### config.mk
export PLATFORM = asap7
export DESIGN_NAME = tv80_bus_tracer
export DESIGN_NICKNAME = d
export VERILOG_FILES = /design/src/rtl/tv80_bus_tracer.sv
export SDC_FILE = /design/constraint.sdc
export NUM_CORES = 1
export LEC_CHECK = 0
export BUFFER_PORTS_ARGS = -buffer_cell BUFx2_ASAP7_75t_R
export CAP_MARGIN = 20
export CORE_UTILIZATION = 45
export CORNER = BC
export DETAILED_ROUTE_END_ITERATION = 8
export PLACE_DENSITY = 0.66
export SYNTH_ARGS = -nofsm -noshare
export SYNTH_HDL_FRONTEND = slang
export SYNTH_SLANG_ARGS = --single-unit
### constraint.sdc
# times in ps, capacitances in fF
create_clock -name clk -period 725 [get_ports clk]
set_clock_uncertainty 5 [all_clocks]
set_input_delay 108.75 -clock clk [delete_from_list [all_inputs] [get_ports clk]]
set_output_delay 108.75 -clock clk [all_outputs]
set_load 2 [all_outputs]
### src/rtl/tv80_bus_tracer.sv
// Passive tv80 bus-cycle tracer: classifies each completed bus cycle and queues one record in a show-ahead FIFO.
// Latency: a strobe release sampled at edge N pushes a record at edge N+1; the head is visible after that edge.
// Backpressure: a pop happens on trc_valid & trc_ready; a push into a full FIFO is dropped unless the same edge pops.
module tv80_bus_tracer #(
  parameter int DEPTH = 16,
  parameter int CW    = 32
) (
  input  logic                     clk,
  input  logic                     reset,
  input  logic                     clr,
  input  logic                     m1_n,
  input  logic                     mreq_n,
  input  logic                     iorq_n,
  input  logic                     rd_n,
  input  logic                     wr_n,
  input  logic                     rfsh_n,
  input  logic [15:0]              A,
  input  logic [7:0]               di,
  input  logic [7:0]               dout,
  output logic                     trc_valid,
  input  logic                     trc_ready,
  output logic [2:0]               trc_kind,
  output logic [15:0]              trc_addr,
  output logic [7:0]               trc_data,
  output logic [$clog2(DEPTH):0]   level,
  output logic                     overflow,
  output logic [CW-1:0]            cnt_m1,
  output logic [CW-1:0]            cnt_rfsh,
  output logic [CW-1:0]            cnt_drop
);

  localparam int AW = $clog2(DEPTH);
  localparam int LW = AW + 1;

  localparam logic [2:0] K_FETCH = 3'd0;
  localparam logic [2:0] K_MEMRD = 3'd1;
  localparam logic [2:0] K_MEMWR = 3'd2;
  localparam logic [2:0] K_IORD  = 3'd3;
  localparam logic [2:0] K_IOWR  = 3'd4;
  localparam logic [2:0] K_INTA  = 3'd5;

  typedef struct packed {
    logic        m1_n;
    logic        mreq_n;
    logic        iorq_n;
    logic        rd_n;
    logic        wr_n;
    logic        rfsh_n;
    logic [15:0] addr;
    logic [7:0]  di;
    logic [7:0]  dout;
  } bus_t;

  typedef struct packed {
    logic [2:0]  kind;
    logic [15:0] addr;
    logic [7:0]  data;
  } rec_t;

  // Idle bus: every strobe deasserted, buses zero.
  localparam bus_t BUS_IDLE = '{m1_n: 1'b1, mreq_n: 1'b1, iorq_n: 1'b1, rd_n: 1'b1,
                                wr_n: 1'b1, rfsh_n: 1'b1, addr: 16'h0, di: 8'h0, dout: 8'h0};

  bus_t            r_s;
  bus_t            r_p;
  rec_t            r_mem [DEPTH];
  rec_t            r_head;
  logic            r_valid;
  logic [AW-1:0]   r_wptr;
  logic [AW-1:0]   r_rptr;
  logic [LW-1:0]   r_level;
  logic            r_ovf;
  logic [CW-1:0]   r_cnt_m1;
  logic [CW-1:0]   r_cnt_rfsh;
  logic [CW-1:0]   r_cnt_drop;

  logic [5:0]      w_p_k;
  logic [5:0]      w_s_k;
  logic [2:0]      w_kind;
  logic            w_p_any;
  logic            w_end;
  rec_t            w_rec;
  logic            w_rfsh_rise;
  logic            w_pop;
  logic            w_full;
  logic            w_push;
  logic            w_drop;
  logic [LW-1:0]   w_lvl_after_pop;
  logic [LW-1:0]   w_lvl_nxt;
  logic [AW-1:0]   w_rptr_nxt;

  // One bit per cycle kind whose full strobe set is asserted.
  function automatic logic [5:0] kinds_of(input logic m1, input logic mreq, input logic iorq,
                                          input logic rd, input logic wr);
    logic [5:0] k;
    k          = '0;
    k[K_FETCH] = ~m1 & ~mreq & ~rd;
    k[K_MEMRD] =  m1 & ~mreq & ~rd;
    k[K_MEMWR] = ~mreq & ~wr;
    k[K_IORD]  =  m1 & ~iorq & ~rd;
    k[K_IOWR]  = ~iorq & ~wr;
    k[K_INTA]  = ~m1 & ~iorq;
    return k;
  endfunction

  // Classify P by priority and detect that its defining strobes have released in S.
  always_comb begin
    w_p_k   = kinds_of(r_p.m1_n, r_p.mreq_n, r_p.iorq_n, r_p.rd_n, r_p.wr_n);
    w_s_k   = kinds_of(r_s.m1_n, r_s.mreq_n, r_s.iorq_n, r_s.rd_n, r_s.wr_n);
    w_kind  = K_FETCH;
    w_p_any = 1'b1;
    if (w_p_k[K_INTA])       w_kind = K_INTA;
    else if (w_p_k[K_FETCH]) w_kind = K_FETCH;
    else if (w_p_k[K_IOWR])  w_kind = K_IOWR;
    else if (w_p_k[K_IORD])  w_kind = K_IORD;
    else if (w_p_k[K_MEMWR]) w_kind = K_MEMWR;
    else if (w_p_k[K_MEMRD]) w_kind = K_MEMRD;
    else                     w_p_any = 1'b0;
    w_end       = w_p_any & ~w_s_k[w_kind];
    w_rec.kind  = w_kind;
    w_rec.addr  = r_p.addr;
    w_rec.data  = (w_kind == K_MEMWR || w_kind == K_IOWR) ? r_p.dout : r_p.di;
    w_rfsh_rise = (~r_s.rfsh_n & ~r_s.mreq_n) & ~(~r_p.rfsh_n & ~r_p.mreq_n);
  end

  // FIFO bookkeeping: pop is judged on the registered head, a full FIFO only accepts when popping.
  always_comb begin
    w_pop           = r_valid & trc_ready;
    w_full          = (r_level == LW'(DEPTH));
    w_push          = w_end & (~w_full | w_pop);
    w_drop          = w_end & w_full & ~w_pop;
    w_lvl_after_pop = r_level - LW'(w_pop);
    w_lvl_nxt       = w_lvl_after_pop + LW'(w_push);
    w_rptr_nxt      = r_rptr + AW'(w_pop);
  end

  // Two-deep bus sampling pipeline; returns to idle on reset or clear so in-flight cycles vanish.
  always_ff @(posedge clk or posedge reset) begin
    if (reset) begin
      r_s <= BUS_IDLE;
      r_p <= BUS_IDLE;
    end else if (clr) begin
      r_s <= BUS_IDLE;
      r_p <= BUS_IDLE;
    end else begin
      r_s <= '{m1_n: m1_n, mreq_n: mreq_n, iorq_n: iorq_n, rd_n: rd_n, wr_n: wr_n,
               rfsh_n: rfsh_n, addr: A, di: di, dout: dout};
      r_p <= r_s;
    end
  end

  // Record storage; no reset needed since occupancy gates every read.
  always_ff @(posedge clk) begin
    if (w_push && !clr) r_mem[r_wptr] <= w_rec;
  end

  // Pointers, occupancy and the registered show-ahead head (holds its last value when empty).
  always_ff @(posedge clk or posedge reset) begin
    if (reset) begin
      r_wptr  <= '0;
      r_rptr  <= '0;
      r_level <= '0;
      r_valid <= 1'b0;
      r_head  <= '0;
    end else if (clr) begin
      r_wptr  <= '0;
      r_rptr  <= '0;
      r_level <= '0;
      r_valid <= 1'b0;
      r_head  <= '0;
    end else begin
      if (w_push) r_wptr <= r_wptr + AW'(1);
      r_rptr  <= w_rptr_nxt;
      r_level <= w_lvl_nxt;
      if (w_lvl_nxt == '0) begin
        r_valid <= 1'b0;
      end else begin
        r_valid <= 1'b1;
        // A push into a FIFO that is empty after this edge's pop becomes the head directly.
        r_head  <= (w_lvl_after_pop == '0) ? w_rec : r_mem[w_rptr_nxt];
      end
    end
  end

  // Free-running event counters and the sticky overflow flag.
  always_ff @(posedge clk or posedge reset) begin
    if (reset) begin
      r_cnt_m1   <= '0;
      r_cnt_rfsh <= '0;
      r_cnt_drop <= '0;
      r_ovf      <= 1'b0;
    end else if (clr) begin
      r_cnt_m1   <= '0;
      r_cnt_rfsh <= '0;
      r_cnt_drop <= '0;
      r_ovf      <= 1'b0;
    end else begin
      if (w_end && w_kind == K_FETCH) r_cnt_m1 <= r_cnt_m1 + CW'(1);
      if (w_rfsh_rise)                r_cnt_rfsh <= r_cnt_rfsh + CW'(1);
      if (w_drop) begin
        r_cnt_drop <= r_cnt_drop + CW'(1);
        r_ovf      <= 1'b1;
      end
    end
  end

  assign trc_valid = r_valid;
  assign trc_kind  = r_head.kind;
  assign trc_addr  = r_head.addr;
  assign trc_data  = r_head.data;
  assign level     = r_level;
  assign overflow  = r_ovf;
  assign cnt_m1    = r_cnt_m1;
  assign cnt_rfsh  = r_cnt_rfsh;
  assign cnt_drop  = r_cnt_drop;

endmodule
==> results of run 1 <==
==> how the worst max path moves through the flow <==
| stage | startpoint | endpoint | slack (ps) | cells past startpoint |
|---|---|---|---|---|
| floorplan | reset | r_p[32] | 45 | 1 |
| global placement | trc_ready | trc_data[3] | 245 | 11 |
| detailed placement | trc_ready | trc_data[3] | 243 | 11 |
| CTS | r_p[35] | r_mem[1][24] | 251 | 9 |
| global route | r_p[35] | r_mem[7][22] | 224 | 10 |
| finish | r_p[35] | r_mem[7][22] | 240 | 10 |
==> area by class of cell <==
cell class,instances,area (µm²),area share
Clock buffer,53,13.56,0.02882
Clock inverter,8,0.6561,0.001395
Inverter,149,6.576,0.01398
Multi-Input combinational cell,2106,207.9,0.4420
Sequential cell,646,207.1,0.4402
Tap cell,288,8.398,0.01785
Tie cell,214,9.360,0.01990
Timing Repair Buffer,208,16.88,0.03589
==> power by group <==
part | leakage [nW] | total, mW | switching [mW] | internal (mW)
registers | 77.1 | 1.33 | 0.0533 | 1.27
logic | 203 | 0.802 | 0.485 | 0.316
clock network | 13.8 | 1.00 | 0.479 | 0.525
total | 294 | 3.13 | 1.02 | 2.11
==> cells in the mapped netlist, types with 2 or more instances <==
library cell | instances | area [µm²]
AND4x1 | 14 | 1.429
OR3x2 | 2 | 0.2041
OA21x2 | 53 | 5.409
AO21x1 | 509 | 44.53
AND2x4 | 2 | 0.2916
INVx1 | 149 | 6.517
OR4x1 | 66 | 6.736
AND5x1 | 5 | 0.5832
XNOR2x2 | 48 | 7.698
NOR2x1 | 204 | 17.85
AND3x1 | 126 | 11.02
AO221x1 | 7 | 1.021
AO22x1 | 3 | 0.3937
OR2x2 | 32 | 2.799
OAI21x1 | 76 | 8.865
OR3x4 | 2 | 0.2624
NAND2x1 | 60 | 5.249
DFFASRHQNx1 | 214 | 81.12
AO31x2 | 19 | 4.432
XOR2x2 | 3 | 0.4811
AO32x1 | 9 | 1.050
OR5x1 | 14 | 1.633
OR3x1 | 87 | 7.611
OA211x2 | 93 | 10.85
AND2x2 | 387 | 33.85
AOI22x1 | 2 | 0.2916
NOR3x1 | 2 | 0.3208
BUFx2 | 268 | 19.54
BUFx3 | 3 | 0.2624
DFFHQNx1 | 432 | 126.0
AOI21x1 | 275 | 32.08
OR4x2 | 2 | 0.2333
==> cell families after synthesis <==
family,after synthesis,share of synthesized area
xor+xnor,52,0.01893
buf+inv,421,0.05995
flops,646,0.4692
other cells,1,0.00009909
simple gates,1006,0.2043
compound gates,1048,0.2475
==> flip-flops by register name, indices dropped and copies added, names as in the netlist, 3 cells and up <==
signal    flops
r_s          38
r_rptr        4
cnt_m1       32
trc_kind      3
trc_data      8
level         5
trc_addr     16
cnt_drop     32
cnt_rfsh     32
r_mem       432
r_p          38
r_wptr        4
==> metrics by stage <==
stage / cell area (µm²) / worst slack [ps] / cells / util
6_report: 470.5 / 239.9 / 3672 / 0.4846
3_3_place_gp: 455.0 / 245.1 / 3606 / 0.4687
4_1_cts: 470.1 / 251.4 / 3671 / 0.4843
2_1_floorplan: 450.7 / 44.91 / 3387 / -
3_5_place_dp: 455.9 / 242.6 / 3610 / 0.4696
5_1_grt: 470.5 / 224.1 / 3672 / 0.4846
==> cells in the final DEF (no fill, tap or decap), types with 7 or more instances in the layout <==
master and count:
OA21x2 53, NOR2x1 204, AO31x2 19, BUFx2 176, NAND2x1 59, OR4x1 66
BUFx6f 7, AOI21x1 275, DFFHQNx1 432, AO32x1 9, BUFx8 7, AO21x1 509
AND2x2 386, BUFx16f 31, XNOR2x2 48, AND4x1 14, TIEHIx1 214, AO221x1 7
OA211x2 93, OR5x1 14, OR2x2 32, OR3x1 86, AND3x1 126, BUFx3 27
INVx1 147, OAI21x1 76, DFFASRHQNx1 214
==> metal layers <==
layer / vias to the layer above / GRT usage
M1: 10920 / -
M2: 16850 / 0.2756
M3: 1756 / 0.2317
M4: 153 / 0.02746
M5: 2 / 0.01311
M6: 2 / 0
M7: - / 0
==> worst max-delay path, cell delays in order, from the launching register on <==
cell	delay (ps)
DFFASRHQNx1	58
INVx1	27
NOR2x1	51
NOR3x1	14
AO22x1	24
AO22x1	33
AND3x1	60
AND4x1	89
BUFx3	41
AND2x2	27
AOI21x1	6
==> out/results.ini, run 1 <==
[critical_path]
r2r-start=r_p[35]
crit_path_max_fanout=20
rrSetupSlack_ps=240
arrival_ps=544
critPathCaptureType=flop
required_ps=784
critical_path_class=reg -> reg
r2r_end=r_mem[7][22]
start_kind=flop
ff2ff_path_depth=10

[synth]
synthCells=3174
synth_area_um2=441.4
synth_ff_type=DFFHQNx1
yosysWarningCount=1
syn_area_per_cell_um2=0.1391
synth-async-reset-ratio=0.3313
ys_seq_elements=646
synth.distinct_cells=38
seq_area_frac_synth=0.4692

[clocking]
cts.sinks=646
htreeDepth=2
cts.clk_slew.worst_paths_ps=16
ctsLongestPathBuffers=3
cts_root_buffer=BUFx8
cts_tree=built
clk_latency_ps=75
cts_resized=0
cts_setup_buffers=0
cts_made_buffers=34
hold_buffers=0

[timing]
tightest_slew_ps=293.2
relSlewSlack=0.08380
hold_slack_ps=25.84
layout_min_cycle_time_ps=485.1
period_share=0.6691
tns_ps=0
setup_viol=0
hold_viol=0
slew_viol_final=0
rsz0062_at_grt=no
timing.fmax_mhz=2061

[routing]
first_pass_iters=4
drtAntennaViolNets=0
vias_per_cell=8.083
wl_m2_um=4188
route.detailed.drc=0
wl_m4_um=1114
wl_per_cell_um=2.910
drt-total-wl_um=10680
drtIter0Drc=639
wl_m3_um=5233
num_vias=29680

[grt]
grt_first_pass_wirelength_um=15670
first_global_vias=26150
grt_max_degree=127
grt_use_total=0.1125
grt_overflow=0

[flow_run]
maxCapViolCount=0

[min_path]
hold_path_end=r_p[9]
min_from=r_s[9]
holdPathStages=1
hp-class=reg -> reg

[layout]
num_antenna_cells=0
final_nets=3401
drive_gt1_frac=0.2710
fillerInstances=4821
syn2layout_area_growth_pct=6.583

[pwr]
ir_drop_uv=4022
cellPowerDensity_mw_per_mm2=6656
cellLeakagePower_nw=293.7
power_mw=3.131

[run_status]
status=finished clean

[place]
gp_congestion=0.5656
dp_hpwl_um=6369
port-buffer-count=171

[die]
dieArea_mm2=0.001110
rows=115
ios=172
core_um2=970.8
fp.dieH_um=33.32
start_util=0.4547
die_w_um=33.32

Note: power is estimated with default switching activity, not from simulation.
==> inputs of run 2 (changes only) <==
--- a/config.mk
+++ b/config.mk
@@ -5,12 +5,13 @@
 export SDC_FILE = /design/constraint.sdc
 export NUM_CORES = 1
 export LEC_CHECK = 0
+export ABC_AREA = 1
 export BUFFER_PORTS_ARGS = -buffer_cell BUFx2_ASAP7_75t_R
 export CAP_MARGIN = 20
 export CORE_UTILIZATION = 45
 export CORNER = BC
 export DETAILED_ROUTE_END_ITERATION = 8
-export PLACE_DENSITY = 0.66
+export PLACE_DENSITY = 0.68
 export SYNTH_ARGS = -nofsm -noshare
 export SYNTH_HDL_FRONTEND = slang
 export SYNTH_SLANG_ARGS = --single-unit
==> constraint.sdc (replaced) <==
# times in ps, capacitances in fF
create_clock -name clk -period 400 [get_ports clk]
set_clock_uncertainty 5 [all_clocks]
set_input_delay 60 -clock clk [delete_from_list [all_inputs] [get_ports clk]]
set_output_delay 60 -clock clk [all_outputs]
set_load 2 [all_outputs]
==> run 2 against run 1 <==
Against the previous run: global-route usage shrank 1.1 points; non-clock buffer count is 125 higher; setup slack worse by 230 ps; via count increased by 1.8%; design area is 4.1% higher; critical endpoint is now r_mem[10][9]; largest cell class unchanged.
==> out/results.ini, run 2 <==
[layout]
largest-register=r_mem  ; unchanged
num_antenna_cells=0  ; unchanged
drive_gt1_frac=0.2110  ; was 0.2710
final_core_utilization=0.4949  ; was 0.4846
largest_reg_flops=432  ; unchanged
layout_common_cells=AO21x1 (803), NOR2x1 (437), DFFHQNx1 (432), NAND2x1 (270), INVx1 (259)  ; was AO21x1 (509), DFFHQNx1 (432), AND2x2 (386), AOI21x1 (275)
final_nets=3771  ; was 3401
syn2layout_area_growth_pct=8.795  ; was 6.583%
mostFrequentLayoutCell=AO21x1  ; unchanged
fillerInstances=5101  ; was 4821
reg_top3=r_mem: 432 flops, r_p: 38 flops, r_s: 38 flops  ; unchanged

[min_path]
hold_path_end=r_s[4]  ; was r_p[9]
min_from=dout[4]  ; was r_s[9]
hp-class=in -> reg  ; was reg -> reg
holdPathStages=3  ; was 1

[critical_path]
rrSetupSlack_ps=13  ; was 240 ps
ff2ff_path_depth=13  ; was 10
cp_common_cell=AOI21x1  ; was AO22x1
critPathCaptureType=flop  ; unchanged
worst-path-stages=13  ; was 10
arrival_ps=443  ; was 544 ps
crit_family=simple AND/OR/NAND/NOR gates  ; unchanged
path_cells=NOR2x1 -> INVx1 -> AOI21x1 -> NAND2x1 -> AOI21x1 -> OAI21x1 -> AOI21x1 -> AND3x4 -> AND3x1 -> NAND2x2 -> BUFx6f -> NAND2x1 -> OA21x2  ; was INVx1 -> NOR2x1 -> NOR3x1 -> AO22x1 -> AO22x1 -> AND3x1 -> AND4x1 -> BUFx3 -> AND2x2 -> AOI21x1
crit_slowest_cell=DFFASRHQNx1  ; was AND4x1
cp_num_buf_inv=2  ; unchanged
start_kind=flop  ; unchanged
r2r-start=r_p[35]  ; unchanged
critical_path_class=reg -> reg  ; unchanged
crit_path_max_fanout=15  ; was 20
r2r_end=r_mem[10][9]  ; was r_mem[7][22]
required_ps=456  ; was 784 ps
slowest_delay_ps=58  ; was 89 ps

[grt]
grt_use_total=0.1012  ; was 0.1125
first_global_vias=27110  ; was 26150
grt_first_pass_wirelength_um=14700  ; was 15670 µm
grt_overflow=0  ; unchanged
grt_max_degree=93  ; was 127

[timing]
tightest_slew_ps=277.2  ; was 293.2 ps
relSlewSlack=0.1338  ; was 0.08380
rsz0062_at_grt=no  ; unchanged
setup_viol=0  ; unchanged
layout_min_cycle_time_ps=386.7  ; was 485.1 ps
period_share=0.9667  ; was 0.6691
fin_ws_ps=13.32  ; was 239.9 ps
slew_viol_final=0  ; unchanged
timing.fmax_mhz=2586  ; was 2061 MHz
hold_viol=0  ; unchanged
tns_ps=0  ; unchanged

[synth]
seq_area_frac_synth=0.4601  ; was 0.4692
yosysTopAreaCell=DFFHQNx1  ; unchanged
ys_top_cells_by_count=AO21x1 (803), NOR2x1 (438), DFFHQNx1 (432), NAND2x1 (270), INVx1 (260)  ; was AO21x1 (509), DFFHQNx1 (432), AND2x2 (387), AOI21x1 (275), BUFx2 (268)
synth-async-reset-ratio=0.3313  ; unchanged
yosysMostFrequentCell=AO21x1  ; unchanged
yosysWarningCount=1  ; unchanged
synth_ff_type=DFFHQNx1  ; unchanged
synth_area_um2=450.1  ; was 441.4 µm²
synth_top_area_frac=0.2799  ; was 0.2854
yosys-top-cells-area=DFFHQNx1 (28%), DFFASRHQNx1 (18%), AO21x1 (16%)  ; was DFFHQNx1 (29%), DFFASRHQNx1 (18%), AO21x1 (10%)
synthCells=3395  ; was 3174
syn_area_per_cell_um2=0.1326  ; was 0.1391 µm²
synth.distinct_cells=41  ; was 38
ys_seq_elements=646  ; unchanged

[place]
port-buffer-count=171  ; unchanged
gp_congestion=0.5747  ; was 0.5656
dp_hpwl_um=6221  ; was 6369 µm
pre_cts_slack_ps=17.96  ; was 242.6 ps

[routing]
num_vias=30230  ; was 29680
wl_per_cell_um=2.381  ; was 2.910 µm
vias_per_cell=7.473  ; was 8.083
drtAntennaViolNets=0  ; unchanged
route.detailed.drc=0  ; unchanged
first_pass_iters=6  ; was 4
drt-total-wl_um=9631  ; was 10680 µm
drtIter0Drc=747  ; was 639

[clocking]
cts_setup_buffers=0  ; unchanged
cts_tree=built  ; unchanged
clk_latency_ps=74  ; was 75 ps
ctsLongestPathBuffers=3  ; unchanged
cts_resized=0  ; unchanged
cts_root_buffer=BUFx8  ; unchanged
cts.sinks=646  ; unchanged
cts_made_buffers=34  ; unchanged
hold_buffers=63  ; was 0
cts.clk_slew.worst_paths_ps=13  ; was 16 ps
htreeDepth=2  ; unchanged

[run_status]
status=finished clean  ; unchanged

[die]
start_util=0.4549  ; was 0.4547
fp.dieH_um=33.63  ; was 33.32 µm
die_w_um=33.63  ; was 33.32 µm
core_um2=989.4  ; was 970.8 µm²
dieArea_mm2=0.001131  ; was 0.001110 mm²
ios=172  ; unchanged
rows=116  ; was 115

[pwr]
cellLeakagePower_nw=295.7  ; was 293.7 nW
ir_drop_uv=5665  ; was 4022 µV
cellPowerDensity_mw_per_mm2=12410  ; was 6656 mW/mm²

[flow_run]
maxCapViolCount=0  ; unchanged

## run 2: changes by cell type after synthesis, sizes merged, moves of 42 or more
cell	previous run	this run
OR3	91	3
OA21	53	224
NAND3	0	42
AOI21	275	51
AND2	389	111
OR4	68	6
NOR2	204	442
INV	149	269
NAND2	60	277
OA211	93	5
XNOR2	49	1
AO21	509	803
## run 2: cell families (layout without fill, tap and decap cells)
family | Yosys count | after routing | synth area share
buffers and inverters | 517 | 663 | 0.07094
AND/OR/NAND/NOR | 1019 | 1019 | 0.2097
flip-flops | 646 | 646 | 0.4601
other | 1 | 214 | 0.00009718
XOR/XNOR | 21 | 21 | 0.007483
AO/OA/AOI/OAI | 1191 | 1191 | 0.2517
## run 2: metal layers
metal  GRT usage  vias to the layer above  routed length, µm
M7             0                        -                  0
M6             0                        0                  0
M5       0.01214                        0                154
M4       0.02282                      151                933
M3        0.2071                     1607               4694
M2        0.2509                    16850               3848
M1             -                    11620                  -
## run 2: where the power goes
group          internal, mW  switching [mW]
Clock                 0.876           0.874
Sequential             2.32          0.0675
Combinational         0.796            1.15
## run 2: how the worst max path moves through the flow
stage	startpoint	endpoint
2_1_floorplan	reset	r_p[32]
3_3_place_gp	r_p[35]	r_mem[10][9]
3_5_place_dp	r_p[34]	r_mem[10][9]
4_1_cts	r_p[34]	r_mem[10][17]
5_1_grt	r_p[34]	r_mem[10][9]
6_report	r_p[35]	r_mem[10][9]
## run 2: worst reg2reg max path, stage delays in order (launching register included)
cell	delay (ps)
DFFASRHQNx1	58
NOR2x1	23
INVx1	11
AOI21x1	27
NAND2x1	13
AOI21x1	11
OAI21x1	8
AOI21x1	33
AND3x4	36
AND3x1	45
NAND2x2	38
BUFx6f	33
NAND2x1	19
OA21x2	16
## run 2: layout make-up
cell class | instances | area, µm² | area share
sequential | 646 | 207.1 | 0.4229
tap | 291 | 8.486 | 0.01733
clock buffer | 48 | 12.32 | 0.02516
clock inverter | 13 | 1.181 | 0.002412
timing repair buffer | 333 | 28.07 | 0.05732
tie | 214 | 9.360 | 0.01912
multi-input combinational | 2231 | 211.1 | 0.4312
inverter | 269 | 12.03 | 0.02456
## run 2: stage by stage
step / power [mW] / instances / cell area, µm² / hold WS, ps
3_3_place_gp: 4.383 / 3918 / 471.4 / 29.21
2_1_floorplan: 4.113 / 3608 / 459.4 / 27.61
4_1_cts: 6.095 / 4042 / 489.5 / 0.5002
5_1_grt: 6.236 / 4045 / 489.7 / 0.09504
6_report: 6.079 / 4045 / 489.7 / 6.972
3_5_place_dp: 4.382 / 3918 / 471.4 / 28.97
==> inputs of run 3 (changes only) <==
--- a/config.mk
+++ b/config.mk
@@ -5,13 +5,13 @@
 export SDC_FILE = /design/constraint.sdc
 export NUM_CORES = 1
 export LEC_CHECK = 0
-export ABC_AREA = 1
 export BUFFER_PORTS_ARGS = -buffer_cell BUFx2_ASAP7_75t_R
 export CAP_MARGIN = 20
 export CORE_UTILIZATION = 45
 export CORNER = BC
 export DETAILED_ROUTE_END_ITERATION = 8
 export PLACE_DENSITY = 0.68
+export SLEW_MARGIN = 20
 export SYNTH_ARGS = -nofsm -noshare
 export SYNTH_HDL_FRONTEND = slang
 export SYNTH_SLANG_ARGS = --single-unit
==> run 3 against run 2 <==
Against the previous run: sequential power is essentially flat; sequential share of layout area grew 0.68 points; combinational power shrank 24%; via count shrank 2.1%; clock-buffer cell count grew 7; global-route usage grew 0.50 points.
==> out/results.ini, run 3 (synthesis results as in run 1) <==
[layout]
fillerInstances=4953  ; was 5101
syn2layout_area_growth_pct=9.186  ; was 8.795%
largest-register=r_mem  ; unchanged
final_nets=3538  ; was 3771
final_core_utilization=0.4964  ; was 0.4949
multi_input_area_um2=207.9  ; was 211.1 µm²
drive_gt1_frac=0.2993  ; was 0.2110
fin_cells=3809  ; was 4045
seq_area_um2=207.1  ; unchanged
stdcell_area_um2=482.0  ; was 489.7 µm²
num_antenna_cells=0  ; unchanged
largest_reg_flops=432  ; unchanged
reg_top3=r_mem: 432 flops, r_p: 38 flops, r_s: 38 flops  ; unchanged
mostFrequentLayoutCell=AO21x1  ; unchanged
layout_common_cells=AO21x1 (509), DFFHQNx1 (432), AND2x2 (386), AOI21x1 (275), BUFx2 (245)  ; was AO21x1 (803), NOR2x1 (437), DFFHQNx1 (432), NAND2x1 (270), INVx1 (259)

[pwr]
cellPowerDensity_mw_per_mm2=11880  ; was 12410 mW/mm²
cellLeakagePower_nw=304.4  ; was 295.7 nW
ir_drop_uv=6118  ; was 5665 µV
power_mw=5.723  ; was 6.079 mW

[timing]
setup_viol=0  ; unchanged
fin_ws_ps=31.66  ; was 13.32 ps
rsz0062_at_grt=no  ; unchanged
hold_slack_ps=4.733  ; was 6.972 ps
period_share=0.9209  ; was 0.9667
timing.fmax_mhz=2715  ; was 2586 MHz
tns_ps=0  ; unchanged
relSlewSlack=0.1771  ; was 0.1338
layout_min_cycle_time_ps=368.3  ; was 386.7 ps
tightest_slew_ps=263.3  ; was 277.2 ps
slew_viol_final=0  ; unchanged
hold_viol=0  ; unchanged

[clocking]
cts_setup_buffers=0  ; unchanged
cts_resized=0  ; unchanged
cts_made_buffers=36  ; was 34
ctsLongestPathBuffers=3  ; unchanged
htreeDepth=2  ; unchanged
clk_latency_ps=75  ; was 74 ps
cts_root_buffer=BUFx8  ; unchanged
cts_tree=built  ; unchanged
cts.sinks=646  ; unchanged
cts.clk_slew.worst_paths_ps=15  ; was 13 ps
hold_buffers=66  ; was 63

[die]
rows=115  ; was 116
dieArea_mm2=0.001110  ; was 0.001131 mm²
ios=172  ; unchanged
core_um2=970.8  ; was 989.4 µm²
die_w_um=33.32  ; was 33.63 µm
fp.dieH_um=33.32  ; was 33.63 µm
start_util=0.4547  ; was 0.4549

[critical_path]
critical_path_class=reg -> reg  ; unchanged
critPathCaptureType=flop  ; unchanged
cp_num_buf_inv=3  ; was 2
crit_slowest_cell=DFFASRHQNx1  ; unchanged
start_kind=flop  ; unchanged
arrival_ps=430  ; was 443 ps
crit_family=compound AO/OA/AOI/OAI gates  ; was simple AND/OR/NAND/NOR gates
path_cells=INVx1 -> OA211x2 -> NOR3x1 -> AO22x1 -> AO22x1 -> AND3x1 -> BUFx3 -> AND4x1 -> BUFx3 -> NOR2x1 -> AO21x1  ; was NOR2x1 -> INVx1 -> AOI21x1 -> NAND2x1 -> AOI21x1 -> OAI21x1 -> AOI21x1 -> AND3x4 -> AND3x1 -> NAND2x2 -> BUFx6f -> NAND2x1 -> OA21x2
slowest_delay_ps=59  ; was 58 ps
required_ps=461  ; was 456 ps
crit_path_max_fanout=20  ; was 15

[place]
placed_area_um2=462.0  ; was 471.4 µm²
dp_hpwl_um=6620  ; was 6221 µm
port-buffer-count=171  ; unchanged
pre_cts_slack_ps=36.88  ; was 17.96 ps
numPlacedInstances=3678  ; was 3918
gp_congestion=0.5723  ; was 0.5747

[routing]
first_pass_iters=4  ; was 6
drtIter0Drc=659  ; was 747
vias_per_cell=7.770  ; was 7.473
wl_m2_um=3945  ; was 3848 µm
wl_m4_um=971  ; was 933 µm
drtAntennaViolNets=0  ; unchanged
wl_per_cell_um=2.625  ; was 2.381 µm
route.detailed.drc=0  ; unchanged
num_vias=29600  ; was 30230
wl_m3_um=4920  ; was 4694 µm
drt-total-wl_um=10000  ; was 9631 µm

[grt]
grt_use_total=0.1062  ; was 0.1012
first_global_vias=26560  ; was 27110
grt_max_degree=70  ; was 93
grt_first_pass_wirelength_um=15120  ; was 14700 µm
grt_overflow=0  ; unchanged

[min_path]
hp-class=in -> async  ; was in -> reg

[flow_run]
maxCapViolCount=0  ; unchanged

[run_status]
status=finished clean  ; unchanged

[run 3: final cells by class]
cell class	instances	area share
clock inverter	8	0.003086
clock buffer	55	0.02801
sequential	646	0.4297
multi-input combinational	2106	0.4315
tap	288	0.01742
timing repair buffer	343	0.05724
tie	214	0.01942
inverter	149	0.01367
[run 3: path summary, 6_finish.rpt]
path,start,to,slack [ps],cells past startpoint
setup / recovery,r_p[37],r_mem[5][5],32,11
hold / removal,reset,r_s[25],5,3
setup reg to reg,r_p[37],r_mem[5][5],32,11
hold reg to reg,r_s[18],r_p[18],27,1
max in group asynchronous,reset,r_s[32],266,4
min in group clk,A[0],r_s[16],6,3
[run 3: metal layers]
layer,global-route usage,up-vias
M1,-,11190
M2,0.2565,16720
M3,0.2206,1565
M4,0.02512,119
M5,0.01432,2
M6,0,0
M7,0,-
[run 3: worst reg2reg max path: stages (launching register included)]
cell and delay (ps):
DFFASRHQNx1 59, INVx1 19, OA211x2 32, NOR3x1 9
AO22x1 22, AO22x1 31, AND3x1 54, BUFx3 30
AND4x1 25, BUFx3 26, NOR2x1 32, AO21x1 17
[run 3: report_power, final]
group	switching [mW]	total, mW	internal (mW)	leakage [nW]
registers	0.0965	2.40	2.31	77.1
clock network	0.887	1.83	0.948	14.0
logic	0.868	1.48	0.617	213
total	1.85	5.72	3.87	304
